==> src/rtl/nios2_p3_led_pkg.sv <==
// Shared constants for the nios2_p3_led Avalon-MM LED/blink peripheral:
// register word addresses and reset values.
package nios2_p3_led_pkg;

  localparam logic [2:0] ADDR_DATA     = 3'd0;
  localparam logic [2:0] ADDR_BLINK_EN = 3'd1;
  localparam logic [2:0] ADDR_PERIOD   = 3'd2;
  localparam logic [2:0] ADDR_STATUS   = 3'd3;
  localparam logic [2:0] ADDR_OUTSET   = 3'd4;
  localparam logic [2:0] ADDR_OUTCLEAR = 3'd5;

  localparam logic [31:0] RST_DATA     = 32'h0000_0000;
  localparam logic [31:0] RST_BLINK_EN = 32'h0000_0000;
  localparam logic [31:0] RST_PERIOD   = 32'h0000_0000;
  localparam logic [31:0] RST_READDATA = 32'h0000_0000;
  localparam logic        RST_PHASE    = 1'b1;

endpackage

==> src/rtl/nios2_p3_led_blink_tmr.sv <==
// Blink timer: up-counter with terminal-count compare against PERIOD that
// toggles the blink phase every PERIOD+1 cycles.
//
// phase | meaning
//   1   | blinking bits show DATA (also idle / restart / PERIOD==0)
//   0   | blinking bits forced low
module nios2_p3_led_blink_tmr
  import nios2_p3_led_pkg::*;
#(
  parameter int CNT_WIDTH = 16
) (
  input  logic                 clk,
  input  logic                 reset_n,
  input  logic [CNT_WIDTH-1:0] period,
  input  logic                 restart,
  output logic                 phase
);

  logic [CNT_WIDTH-1:0] r_cnt;
  logic                 r_phase;

  // restart wins over a same-cycle terminal count; >= keeps the counter from
  // ever running past PERIOD, so there is no wrap through 2^CNT_WIDTH
  always_ff @(posedge clk) begin
    if (!reset_n) begin
      r_cnt   <= '0;
      r_phase <= RST_PHASE;
    end else if (restart || (period == '0)) begin
      r_cnt   <= '0;
      r_phase <= 1'b1;
    end else if (r_cnt >= period) begin
      r_cnt   <= '0;
      r_phase <= ~r_phase;
    end else begin
      r_cnt <= r_cnt + 1'b1;
    end
  end

  assign phase = r_phase;

endmodule

==> src/rtl/nios2_p3_led.sv <==
// Avalon-MM LED peripheral: DATA/BLINK_EN/PERIOD register file, set/clear
// aliases, registered read mux and blink-masked pin drive.
module nios2_p3_led
  import nios2_p3_led_pkg::*;
#(
  parameter int DATA_WIDTH = 7,
  parameter int CNT_WIDTH  = 16
) (
  input  logic                  clk,
  input  logic                  reset_n,
  input  logic [2:0]            address,
  input  logic                  chipselect,
  input  logic                  write_n,
  input  logic [31:0]           writedata,
  output logic [31:0]           readdata,
  output logic [DATA_WIDTH-1:0] out_port
);

  logic [DATA_WIDTH-1:0] r_data;
  logic [DATA_WIDTH-1:0] r_blink_en;
  logic [CNT_WIDTH-1:0]  r_period;
  logic [31:0]           r_readdata;

  logic                  w_wr;
  logic                  w_period_wr;
  logic                  w_phase;
  logic [DATA_WIDTH-1:0] w_wdata;
  logic [31:0]           w_rdata;
  logic                  w_unused_wdata;

  assign w_wr           = chipselect & ~write_n;
  assign w_period_wr    = w_wr && (address == ADDR_PERIOD);
  assign w_wdata        = writedata[DATA_WIDTH-1:0];
  assign w_unused_wdata = ^writedata;

  always_ff @(posedge clk) begin
    if (!reset_n) begin
      r_data     <= RST_DATA[DATA_WIDTH-1:0];
      r_blink_en <= RST_BLINK_EN[DATA_WIDTH-1:0];
      r_period   <= RST_PERIOD[CNT_WIDTH-1:0];
    end else if (w_wr) begin
      case (address)
        ADDR_DATA:     r_data     <= w_wdata;
        ADDR_BLINK_EN: r_blink_en <= w_wdata;
        ADDR_PERIOD:   r_period   <= writedata[CNT_WIDTH-1:0];
        ADDR_OUTSET:   r_data     <= r_data | w_wdata;
        ADDR_OUTCLEAR: r_data     <= r_data & ~w_wdata;
        default:       ;
      endcase
    end
  end

  nios2_p3_led_blink_tmr #(
    .CNT_WIDTH (CNT_WIDTH)
  ) u_blink_tmr (
    .clk     (clk),
    .reset_n (reset_n),
    .period  (r_period),
    .restart (w_period_wr),
    .phase   (w_phase)
  );

  // read mux ignores chipselect so readdata always lags address by one cycle
  always_comb begin
    w_rdata = '0;
    case (address)
      ADDR_DATA:     w_rdata[DATA_WIDTH-1:0] = r_data;
      ADDR_BLINK_EN: w_rdata[DATA_WIDTH-1:0] = r_blink_en;
      ADDR_PERIOD:   w_rdata[CNT_WIDTH-1:0]  = r_period;
      ADDR_STATUS:   w_rdata[0]              = w_phase;
      default:       w_rdata                 = '0;
    endcase
  end

  always_ff @(posedge clk) begin
    if (!reset_n) begin
      r_readdata <= RST_READDATA;
    end else begin
      r_readdata <= w_rdata;
    end
  end

  assign readdata = r_readdata;
  assign out_port = r_data & ~(r_blink_en & {DATA_WIDTH{~w_phase}});

endmodule

==> config.mk <==
export PLATFORM = ihp-sg13g2
export DESIGN_NAME = nios2_p3_led
export DESIGN_NICKNAME = d
export VERILOG_FILES = /design/src/rtl/nios2_p3_led_pkg.sv /design/src/rtl/nios2_p3_led_blink_tmr.sv /design/src/rtl/nios2_p3_led.sv
export SDC_FILE = /design/constraint.sdc
export NUM_CORES = 1
export LEC_CHECK = 0
export BUFFER_PORTS_ARGS = -buffer_cell sg13g2_buf_4
export CAP_MARGIN = 10
export CORE_ASPECT_RATIO = 1.2
export CORE_UTILIZATION = 47
export DETAILED_ROUTE_END_ITERATION = 10
export PLACE_DENSITY = 0.74
export SLEW_MARGIN = 5
export SYNTH_ARGS = -nofsm -noshare
export SYNTH_HDL_FRONTEND = slang
export SYNTH_HIERARCHICAL = 1
export SYNTH_SLANG_ARGS = --single-unit
==> constraint.sdc <==
create_clock -name clk -period 1.3 [get_ports clk]
set_input_delay 0.325 -clock clk [delete_from_list [all_inputs] [get_ports clk]]
set_output_delay 0.325 -clock clk [all_outputs]
set_load 0.05 [all_outputs]
==> out/summary.txt, run 1 <==
======================================================================================
Run status                                                                complete, but fails checks
Failing checks                                                            max-fanout violations
Internal Dissipation                                                          3.673 mW
Placed Area                                                                 7365 sq um
Metal2 wire length                                                        6660 microns
Clk network pwr share                                                            33.0%
Cells after DPL                                                                    496
Quantity of I/O buffers inserted on ports                                           45
Worst Setup Path Type                                                          reg2reg
Endpoint of the lowest-slack register-to-register path                    u_blink_tmr/r_cnt[8]
IR Drop Worst-Case VDD                                                         9378 uV
CTS tree                                                                          done
Post-route clock period utilization                                             92.73%
1st-iter DRT viols                                                                 184
Antenna violations before repair                                                     0
H-tree levels                                                                        4
Die ar.                                                                    22390 sq um
Static leakage                                                                338.1 nW
Hold EP                                                                   r_period[11]
Final global-route overflow total                                                    0
Number of placement rows                                                            32
Metal4 WL                                                                  399 microns
Worst Setup Slack, final                                                    0.09452 ns
WL final                                                                  11520 microns
Post-Syn Area                                                               6165 sq um
Average routed wire per standard cell                                     22.36 microns
Min-Delay Path Depth                                                                 3
Setup slack of the most critical reg-to-reg path                               0.09 ns
Antenna Cells                                                                        0
Min Tclk post-route                                                           1.205 ns
Number of pins with negative max-slew slack in the final report                      0
# Taps                                                                               0
Headroom to the max-slew limit                                                  85.18%
Hold Violations, Final                                                               0
PD cells                                                                  564.4 nW/um^2
Total power consumption of the routed design                                  4.409 mW
Measured slew at the worst slew-check pin                                    0.3715 ns
Final worst hold slack                                                       0.1614 ns
Overall fraction of global-route tracks in use                                  7.345%
Max-capacitance violation count                                                      0
Clock insertion delay at the later pin of the skew report                      0.33 ns
Path type of the worst min-delay path                                           in2reg
Dpl hpwl                                                                  9088 microns
Vertical extent of the die                                                160.5 microns
GPL Wtd Cong                                                                    0.5150
Switching power total                                                         735.8 uW
Worst setup SP type                                                           register
Chip width                                                                139.6 microns
Final-layout setup total negative slack                                           0 ns
Warning count from the yosys run                                                     4
Arrival time reported for the critical path endpoint                           1.41 ns
Number of standard cells in the layout, taps in and fillers out                    515
Net Sw Frac                                                                     16.69%
Post-synthesis sequential area ratio                                            50.06%
Area of the core                                                           12600 sq um
Clock sink count                                                                    63
Drc violations                                                                       0
Final nets                                                                         555
Fraction of layout instances using a drive strength above 1                     24.08%
Via/cell ratio                                                                   5.396
Number of vias after detailed routing                                             2779
Antenna violation net count after detailed routing                                   0
Fin area                                                                    7813 sq um
Pre-Repair DR Iteration Count                                                        4
Final setup skew                                                           0.006146 ns
Maximum buffer depth of the clock tree                                               2
Fraction of the core area covered by cells at the end of the flow               62.01%
Synthesized area per cell                                                  16.89 sq um
Area growth from synthesis to final layout                                      26.72%
Final setup violation count                                                          0
Length of routed Metal3 wiring                                            4456 microns
R2r startpoint                                                             r_period[7]
First-pass GRT wire length                                                18380 microns
Share of total power in sequential cells                                         60.2%
Pins over their fanout limit                                                         1
Post-synthesis cell count                                                          365
Initial Utilization                                                             48.93%
Worst Min Path Start                                                      writedata[11]
Via count of the first global-routing pass                                        2812
Top Ports                                                                           78
CTS Root Buffer Type                                                      sg13g2_buf_4
Data required time at the worst endpoint                                       1.50 ns
Share of power burned in combinational logic                                      6.8%
Maximum clock frequency                                                      829.5 MHz
Minimum setup slack after placement                                         0.04167 ns
Clock slew at the register clock pins of the worst setup and hold paths        0.03 ns
Number of different library cells in the post-synthesis netlist                     35
Count of hold buffers inserted by post-cts repair                                    0
Inserted Clock Buffers                                                              17
Largest driver fanout on the critical path                                           8
Maximum number of pins on one net before global-route repair                        17
Critical Path Sink Type                                                       register
Number of flip-flops and latches in the synthesized netlist                         63
Reg2Reg Depth                                                                        6
======================================================================================
how the worst max path moves through the flow:
stage,cells past startpoint,from,end,slack [ns]
3_3_place_gp,8,r_period[14],u_blink_tmr/r_cnt[7],0.05
4_1_cts,3,u_blink_tmr/phase,out_port[0],0.003
3_5_place_dp,8,r_period[14],u_blink_tmr/r_cnt[7],0.04
2_1_floorplan,7,write_n,u_blink_tmr/phase,-0.02
5_1_grt,9,r_period[15],u_blink_tmr/r_cnt[7],-0.002
6_report,6,r_period[7],u_blink_tmr/r_cnt[8],0.09
logic make-up after synthesis:
family	count (synthesis)	synth area share (%)
flops	63	50.06
mux	2	0.9418
simple gates	154	24.75
other cells	3	0.3532
buf+inv	50	6.946
xor+xnor	22	5.180
compound gates	71	11.76
synthesized netlist by cell type:
cell             number  area [sq um]
sg13g2_buf_1         21         152.4
sg13g2_inv_1         19         103.4
sg13g2_o21ai_1       19         172.4
sg13g2_a221oi_1       1         14.52
sg13g2_nor3_1         8         72.58
sg13g2_inv_2          1         7.258
sg13g2_nor2_1        18         130.6
sg13g2_a22oi_1       15         162.7
sg13g2_and4_1         2         29.03
sg13g2_tielo          1         7.258
sg13g2_nand2b_1      36         326.6
sg13g2_nand3b_1       2         25.40
sg13g2_and2_1        10         90.72
sg13g2_nand4_1        5         54.43
sg13g2_dfrbpq_1      63          3086
sg13g2_nand2b_2       2         29.03
sg13g2_nand2_2        9         97.98
sg13g2_nand3_1        4         36.29
sg13g2_nor2b_1       10         90.72
sg13g2_mux2_2         1         19.96
sg13g2_nor2_2         2         21.77
sg13g2_nor4_1         5         54.43
sg13g2_xor2_1        11         159.7
sg13g2_buf_8          5         117.9
sg13g2_tiehi          2         14.52
sg13g2_a21oi_1       27         244.9
sg13g2_nor3_2        12         196.0
sg13g2_or2_1          1         9.072
sg13g2_a21oi_2        9         130.6
sg13g2_nand2_1       24         174.2
sg13g2_xnor2_1       11         159.7
sg13g2_buf_2          2         18.14
sg13g2_mux4_1         1         38.10
sg13g2_nor4_2         4         87.09
sg13g2_buf_4          2         29.03
placed cells by master (no fill, tap or decap), drive strengths merged, types with 10 or more instances in the layout:
master  count
nor2       20
inv        21
buf       103
a22oi      15
a21oi      36
nand2      33
nand2b     38
dfrbpq     63
tielo      16
xnor2      11
nor2b      10
and2       10
tiehi      63
xor2       11
o21ai      19
nor3       20
area by class of cell:
| type | count | area (sq um) |
|---|---|---|
| fill | 674 | 4786 |
| sequential | 63 | 3094 |
| multi-input combinational | 249 | 2644 |
| timing repair buffer | 86 | 988.8 |
| tie | 79 | 573.4 |
| clock buffer | 17 | 391.9 |
| inverter | 20 | 116.1 |
| clock inverter | 1 | 5.443 |
timing repair:
item	in CTS	in global routing
hold endpoints to repair	0	0
resized for setup	0	13
setup buffers	0	1
setup endpoints to repair	0	24
worst max-delay path: stages (launching register included):
cell	delay, ns
sg13g2_dfrbpq_1	0.19
sg13g2_buf_1	0.13
sg13g2_nor4_1	0.21
sg13g2_nand4_1	0.15
sg13g2_nand3b_1	0.13
sg13g2_buf_2	0.19
sg13g2_nor3_1	0.08
per-layer routing:
layer | vias to the layer above | part of all wire, % | GRT usage (%)
Metal1 | 1498 | - | -
Metal4 | 0 | 3.5 | 0
Metal2 | 1214 | 58 | 19.98
Metal5 | - | 0 | 0
Metal3 | 67 | 39 | 10.51
power groups by stage:
stage	logic [mW]	registers [mW]	clock network, mW
CTS	0.284	2.65	1.50
global placement	0.280	2.68	0
global route	0.323	2.65	1.58
detailed placement	0.283	2.68	0
floorplan	0.209	2.68	0
finish	0.298	2.66	1.46
registers in the layout (all words and copies together), names as in the netlist:
register           flops
r_blink_en             7
r_data                 7
r_period              16
readdata              16
u_blink_tmr/phase      1
u_blink_tmr/r_cnt     16
(Power assumes the default switching activity.)
==> inputs of run 2 (changes only) <==
Settings changed: CELL_PAD_IN_SITES_DETAIL_PLACEMENT set to 1, CELL_PAD_IN_SITES_GLOBAL_PLACEMENT set to 2, CORE_UTILIZATION 47 to 33, PLACE_DENSITY 0.74 to not set, PLACE_DENSITY_LB_ADDON set to 0.1.
==> run 2 against run 1 <==
Net effect:
- the flow still finishes with violations (max-fanout violations)
- design area increased by 5.9%
- core utilization shrank 17 points
- sequential power barely moved
- die area increased by 32%
- clock power rose by 73%
- non-clock buffer count is 9 higher
- global-route usage fell by 1.1 points
- routed wire length is 13% higher
- cell count up 1.7%
- clock-buffer cell count unchanged
- fmax is 3.5% lower
==> out/summary.txt, run 2 (synthesis gave the netlist of run 1 again) <==
======================================================================================
Placed Area                                                                 7464 sq um   was 7365 sq um
Vertical extent of the die                                                184.7 microns   was 160.5 microns
Worst Setup Path Type                                                          reg2reg   unchanged
Worst setup SP type                                                           register   unchanged
Clock sink count                                                                    63   unchanged
Path type of the worst min-delay path                                           in2reg   unchanged
# Taps                                                                               0   unchanged
Pre-Repair DR Iteration Count                                                        4   unchanged
Drc violations                                                                       0   unchanged
Minimum setup slack after placement                                        -0.05331 ns   was 0.04167 ns
Inserted Clock Buffers                                                              17   unchanged
Endpoint of the lowest-slack register-to-register path                    u_blink_tmr/phase   was u_blink_tmr/r_cnt[8]
Post-route clock period utilization                                             96.07%   was 92.73%
Top Ports                                                                           78   unchanged
Clock insertion delay at the later pin of the skew report                      0.29 ns   was 0.33 ns
GPL Wtd Cong                                                                    0.5028   was 0.5150
Most common library cell in the layout ignoring fill and taps             sg13g2_tiehi   unchanged
IR Drop Worst-Case VDD                                                         7585 uV   was 9378 uV
1st-iter DRT viols                                                                  84   was 184
Measured slew at the worst slew-check pin                                    0.2718 ns   was 0.3715 ns
WL final                                                                  13040 microns   was 11520 microns
Chip width                                                                159.8 microns   was 139.6 microns
R2r startpoint                                                            u_blink_tmr/r_cnt[12]   was r_period[7]
Quantity of I/O buffers inserted on ports                                           45   unchanged
Reg2Reg Depth                                                                        8   was 6
Worst Min Path Start                                                      writedata[12]   was writedata[11]
Cells after DPL                                                                    504   was 496
Area growth from synthesis to final layout                                      34.14%   was 26.72%
Antenna violations before repair                                                     0   unchanged
Min Tclk post-route                                                           1.249 ns   was 1.205 ns
Data required time at the worst endpoint                                       1.47 ns   was 1.50 ns
Failing checks                                                            max-fanout violations   unchanged
Pins over their fanout limit                                                         1   unchanged
Count of hold buffers inserted by post-cts repair                                    0   unchanged
Maximum number of pins on one net before global-route repair                        17   unchanged
Final setup violation count                                                          0   unchanged
Critical Path Sink Type                                                       register   unchanged
Dpl hpwl                                                                  10460 microns   was 9088 microns
Static leakage                                                                632.8 nW   was 338.1 nW
Clock slew at the register clock pins of the worst setup and hold paths        0.03 ns   about the same
Final global-route overflow total                                                    0   unchanged
Setup slack of the most critical reg-to-reg path                               0.05 ns   was 0.09 ns
Layout fillers                                                                    1258   was 674
Final worst hold slack                                                       0.1978 ns   was 0.1614 ns
Arrival time reported for the critical path endpoint                           1.42 ns   was 1.41 ns
Number of pins with negative max-slew slack in the final report                      0   unchanged
Hold EP                                                                   r_period[12]   was r_period[11]
Final setup skew                                                           0.002263 ns   was 0.006146 ns
Largest driver fanout on the critical path                                           4   was 8
Headroom to the max-slew limit                                                  89.16%   was 85.18%
Number of placement rows                                                            39   was 32
Highest-count cells in the layout ignoring fill and taps                  63 x sg13g2_tiehi, 62 x sg13g2_dfrbpq_1, 46 x sg13g2_buf_4, 38 x sg13g2_buf_1, 36 x sg13g2_nand2b_1   was 63 x sg13g2_tiehi, 59 x sg13g2_dfrbpq_1, 48 x sg13g2_buf_4, 36 x sg13g2_nand2b_1, 27 x sg13g2_a21oi_1
First-pass GRT wire length                                                20480 microns   was 18380 microns
Worst Setup Slack, final                                                    0.05103 ns   was 0.09452 ns
Initial Utilization                                                             33.64%   was 48.93%
Area of the core                                                           18330 sq um   was 12600 sq um
PD cells                                                                  666.7 nW/um^2   was 564.4 nW/um^2
Overall fraction of global-route tracks in use                                  6.247%   was 7.345%
Fraction of layout instances using a drive strength above 1                     22.33%   was 24.08%
Fin area                                                                    8270 sq um   was 7813 sq um
Min-Delay Path Depth                                                                 3   unchanged
CTS tree                                                                          done   unchanged
Hold Violations, Final                                                               0   unchanged
H-tree levels                                                                        4   unchanged
Via count of the first global-routing pass                                        2987   was 2812
Number of standard cells in the layout, taps in and fillers out                    524   was 515
Average routed wire per standard cell                                     24.89 microns   was 22.36 microns
Die ar.                                                                    29520 sq um   was 22390 sq um
Maximum clock frequency                                                      800.7 MHz   was 829.5 MHz
Maximum buffer depth of the clock tree                                               2   unchanged
Final nets                                                                         564   was 555
Antenna violation net count after detailed routing                                   0   unchanged
Max-capacitance violation count                                                      0   unchanged
Number of vias after detailed routing                                             2758   was 2779
Run status                                                                complete, but fails checks   unchanged
Via/cell ratio                                                                   5.263   was 5.396
Fraction of the core area covered by cells at the end of the flow               45.12%   was 62.01%
Antenna Cells                                                                        0   unchanged
CTS Root Buffer Type                                                      sg13g2_buf_8   was sg13g2_buf_4
======================================================================================
[run 2: cell count changes in the layout (fill, tap and decap cells not counted), sizes merged]
cell	change
buf	+9
[run 2: layer usage]
layer	vias up	wire (microns)	GRT usage [%]
Metal1	1504	-	-
Metal2	1233	7847	17.24
Metal3	21	5077	8.864
Metal4	0	115	0
Metal5	-	0	0
[run 2: layout make-up]
class | instances | area, sq um | share of cell area (%)
clock buffer | 17 | 749.3 | 9.061
clock inverter | 1 | 5.443 | 0.06582
inverter | 20 | 112.5 | 1.360
multi-input combinational | 249 | 2640 | 31.92
sequential | 63 | 3088 | 37.34
tie | 79 | 573.4 | 6.933
timing repair buffer | 95 | 1101 | 13.32
[run 2: worst max path at each step]
stage | startpoint | endpoint | slack, ns | cells after the start
6_report | u_blink_tmr/r_cnt[12] | u_blink_tmr/phase | 0.05 | 8
2_1_floorplan | write_n | u_blink_tmr/phase | -0.02 | 7
3_5_place_dp | r_period[8] | u_blink_tmr/r_cnt[15] | -0.05 | 8
5_1_grt | r_period[12] | u_blink_tmr/phase | -0.03 | 8
4_1_cts | u_blink_tmr/r_cnt[12] | u_blink_tmr/r_cnt[0] | 0.009 | 8
3_3_place_gp | u_blink_tmr/r_cnt[12] | u_blink_tmr/phase | 0.02 | 7
[run 2: per-stage QoR]
step           total power, mW  TNS [ns]
2_1_floorplan            2.890  -0.01717
3_3_place_gp             2.984         0
3_5_place_dp             2.987   -0.5906
4_1_cts                  5.552         0
5_1_grt                  5.670  -0.02590
6_report                 5.514         0
[run 2: worst max-delay path: stages, from the launching register on]
cell	delay, ns
sg13g2_dfrbpq_1	0.24
sg13g2_xnor2_1	0.12
sg13g2_nand4_1	0.10
sg13g2_buf_2	0.11
sg13g2_a21oi_1	0.07
sg13g2_nand2b_1	0.07
sg13g2_o21ai_1	0.13
sg13g2_buf_1	0.12
sg13g2_mux2_2	0.18
[run 2: what timing repair did]
item | in CTS | in global routing
setup endpoints to repair | 13 | 12
setup buffers | 0 | 2
cloned | 0 | 0
resized for setup | 2 | 3
pin swaps | 1 | 4
[run 2: power breakdown]
part / internal, mW / switching (mW)
clock network: 1.84 / 0.694
logic: 0.121 / 0.202
registers: 2.65 / 0.00986
==> inputs of run 3 (changes only) <==
Settings changed: GPL_TIMING_DRIVEN set to 0.
==> run 3 against run 2 <==
Net effect:
- the flow still finishes with violations (max-fanout violations)
- design area increased by 2.7%
- combinational power grew 15%
- highest routed layer unchanged
- critical endpoint unchanged
- non-clock buffer count up 9
- critical path depth unchanged
- fmax decreased by 3.8%
- critical path type unchanged
==> out/summary.txt, run 3 (synthesis gave the netlist of run 1 again) <==
======================================================================================
Clock sink count                                                                    63   unchanged
Inserted Clock Buffers                                                              17   unchanged
Fin area                                                                    8497 sq um   was 8270 sq um
Top routing layer used                                                          Metal4   unchanged
CTS tree                                                                          done   unchanged
Fraction of layout instances using a drive strength above 1                     25.33%   was 22.33%
Die ar.                                                                    29520 sq um   unchanged
Number of vias after detailed routing                                             2798   was 2758
Vertical extent of the die                                                184.7 microns   unchanged
IR Drop Worst-Case VDD                                                        13350 uV   was 7585 uV
Hold Violations, Final                                                               0   unchanged
Min Tclk post-route                                                           1.298 ns   was 1.249 ns
Largest driver fanout on the critical path                                           4   unchanged
Highest-count cells in the layout ignoring fill and taps                  63 x sg13g2_tiehi, 50 x sg13g2_dfrbpq_1, 48 x sg13g2_buf_4, 41 x sg13g2_buf_1, 36 x sg13g2_nand2b_1   was 63 x sg13g2_tiehi, 62 x sg13g2_dfrbpq_1, 46 x sg13g2_buf_4, 38 x sg13g2_buf_1, 36 x sg13g2_nand2b_1
Final global-route overflow total                                                    0   unchanged
Clock insertion delay at the later pin of the skew report                      0.30 ns   was 0.29 ns
R2r startpoint                                                            u_blink_tmr/r_cnt[15]   was u_blink_tmr/r_cnt[12]
Maximum number of pins on one net before global-route repair                        17   unchanged
Worst Setup SP                                                            u_blink_tmr/r_cnt[15]   was u_blink_tmr/r_cnt[12]
PD cells                                                                  657.5 nW/um^2   was 666.7 nW/um^2
Critical Path Sink Type                                                       register   unchanged
Run status                                                                complete, but fails checks   unchanged
Quantity of I/O buffers inserted on ports                                           44   was 45
Overall fraction of global-route tracks in use                                  6.819%   was 6.247%
Number of pins with negative max-slew slack in the final report                      0   unchanged
Worst Setup Path Type                                                          reg2reg   unchanged
Max-capacitance violation count                                                      0   unchanged
CTS Root Buffer Type                                                      sg13g2_buf_8   unchanged
Final nets                                                                         573   was 564
Metal4 WL                                                                   99 microns   was 115 microns
Number of placement rows                                                            39   unchanged
Initial Utilization                                                             33.64%   unchanged
H-tree levels                                                                        4   unchanged
Most common library cell in the layout ignoring fill and taps             sg13g2_tiehi   unchanged
Total power consumption of the routed design                                  5.587 mW   was 5.514 mW
Post-route clock period utilization                                             99.88%   was 96.07%
Drc violations                                                                       0   unchanged
Clock slew at the register clock pins of the worst setup and hold paths        0.03 ns   about the same
Path type of the worst min-delay path                                           in2reg   unchanged
RSZ-0062 raised after global routing                                              true
Measured slew at the worst slew-check pin                                    0.4614 ns   was 0.2718 ns
Antenna violations before repair                                                     0   unchanged
Average routed wire per standard cell                                     26.25 microns   was 24.89 microns
Length of routed Metal3 wiring                                            5604 microns   was 5077 microns
Arrival time reported for the critical path endpoint                           1.47 ns   was 1.42 ns
Maximum clock frequency                                                      770.1 MHz   was 800.7 MHz
Top Ports                                                                           78   unchanged
Via count of the first global-routing pass                                        3069   was 2987
1st-iter DRT viols                                                                  93   was 84
Via/cell ratio                                                                   5.250   was 5.263
Final setup skew                                                            0.02296 ns   was 0.002263 ns
Maximum buffer depth of the clock tree                                               2   unchanged
Chip width                                                                159.8 microns   unchanged
GPL Wtd Cong                                                                    0.4977   was 0.5028
Antenna Cells                                                                        0   unchanged
Data required time at the worst endpoint                                       1.47 ns   about the same
Pins over their fanout limit                                                         1   unchanged
# Taps                                                                               0   unchanged
WL final                                                                  13990 microns   was 13040 microns
Worst setup SP type                                                           register   unchanged
Metal2 wire length                                                        8289 microns   was 7847 microns
First-pass GRT wire length                                                21910 microns   was 20480 microns
Antenna violation net count after detailed routing                                   0   unchanged
Static leakage                                                                622.9 nW   was 632.8 nW
Failing checks                                                            max-fanout violations   unchanged
Area of the core                                                           18330 sq um   unchanged
Area growth from synthesis to final layout                                      37.82%   was 34.14%
Dpl hpwl                                                                  10660 microns   was 10460 microns
Placed Area                                                                 7466 sq um   was 7464 sq um
Headroom to the max-slew limit                                                  81.60%   was 89.16%
Pre-Repair DR Iteration Count                                                        4   unchanged
Worst Min Path Start                                                      writedata[12]   unchanged
Final setup violation count                                                          0   unchanged
======================================================================================
## run 3: cell count changes in the layout (fill, tap and decap cells not counted), sizes merged
cell,delta
buf,+9
## run 3: critical path, stage by stage, from the launching register on
cell and delay (ns):
sg13g2_dfrbpq_1 0.22, sg13g2_xnor2_1 0.11, sg13g2_nand4_1 0.19, sg13g2_a21oi_1 0.11, sg13g2_nand2b_1 0.07, sg13g2_o21ai_1 0.10
sg13g2_buf_4 0.13, sg13g2_buf_8 0.07, sg13g2_mux2_2 0.17
## run 3: area by class of cell
type	count	area, sq um
tie	79	573.4
clock inverter	1	5.443
timing repair buffer	74	963.4
inverter	20	110.7
clock buffer	17	749.3
multi-input combinational	249	2651
fill	1262	9830
sequential	63	3110
buffer	30	333.9
## run 3: repair_timing
item	CTS	global route
resized for setup	23	6
hold buffers	0	0
pin swaps	2	6
endpoints found under the setup margin	18	38
setup buffers	8	11
## run 3: report_power, final
group | switching [mW] | internal, mW
logic | 0.218 | 0.153
registers | 0.0120 | 2.65
clock network | 0.710 | 1.84
total | 0.941 | 4.65
## run 3: through the flow
| stage | cells | hold slack [ns] | util (%) | worst slack, ns | setup TNS [ns] |
|---|---|---|---|---|---|
| 3_3_place_gp | 485 | 0.3076 | 40.22 | -0.2359 | -3.102 |
| 2_1_floorplan | 441 | 0.2846 | - | -0.01717 | -0.01717 |
| 3_5_place_dp | 498 | 0.3195 | 40.74 | -1.046 | -19.63 |
| 4_1_cts | 524 | 0.1747 | 45.74 | 0.0002151 | 0 |
| 6_report | 533 | 0.1866 | 46.36 | 0.001505 | 0 |
| 5_1_grt | 533 | 0.1164 | 46.36 | -0.1487 | -1.355 |
## run 3: final timing paths
check                            to  slack (ns)  cells after the start
setup / recovery  u_blink_tmr/phase       0.002                      8
hold / removal         r_period[12]        0.19                      3
setup reg to reg  u_blink_tmr/phase       0.002                      8
hold reg to reg         readdata[7]        0.32                      1
## run 3: metal layers
metal	vias up	global-route usage (%)
Metal4	0	0
Metal2	1242	18.54
Metal5	-	0
Metal1	1532	-
Metal3	24	9.882
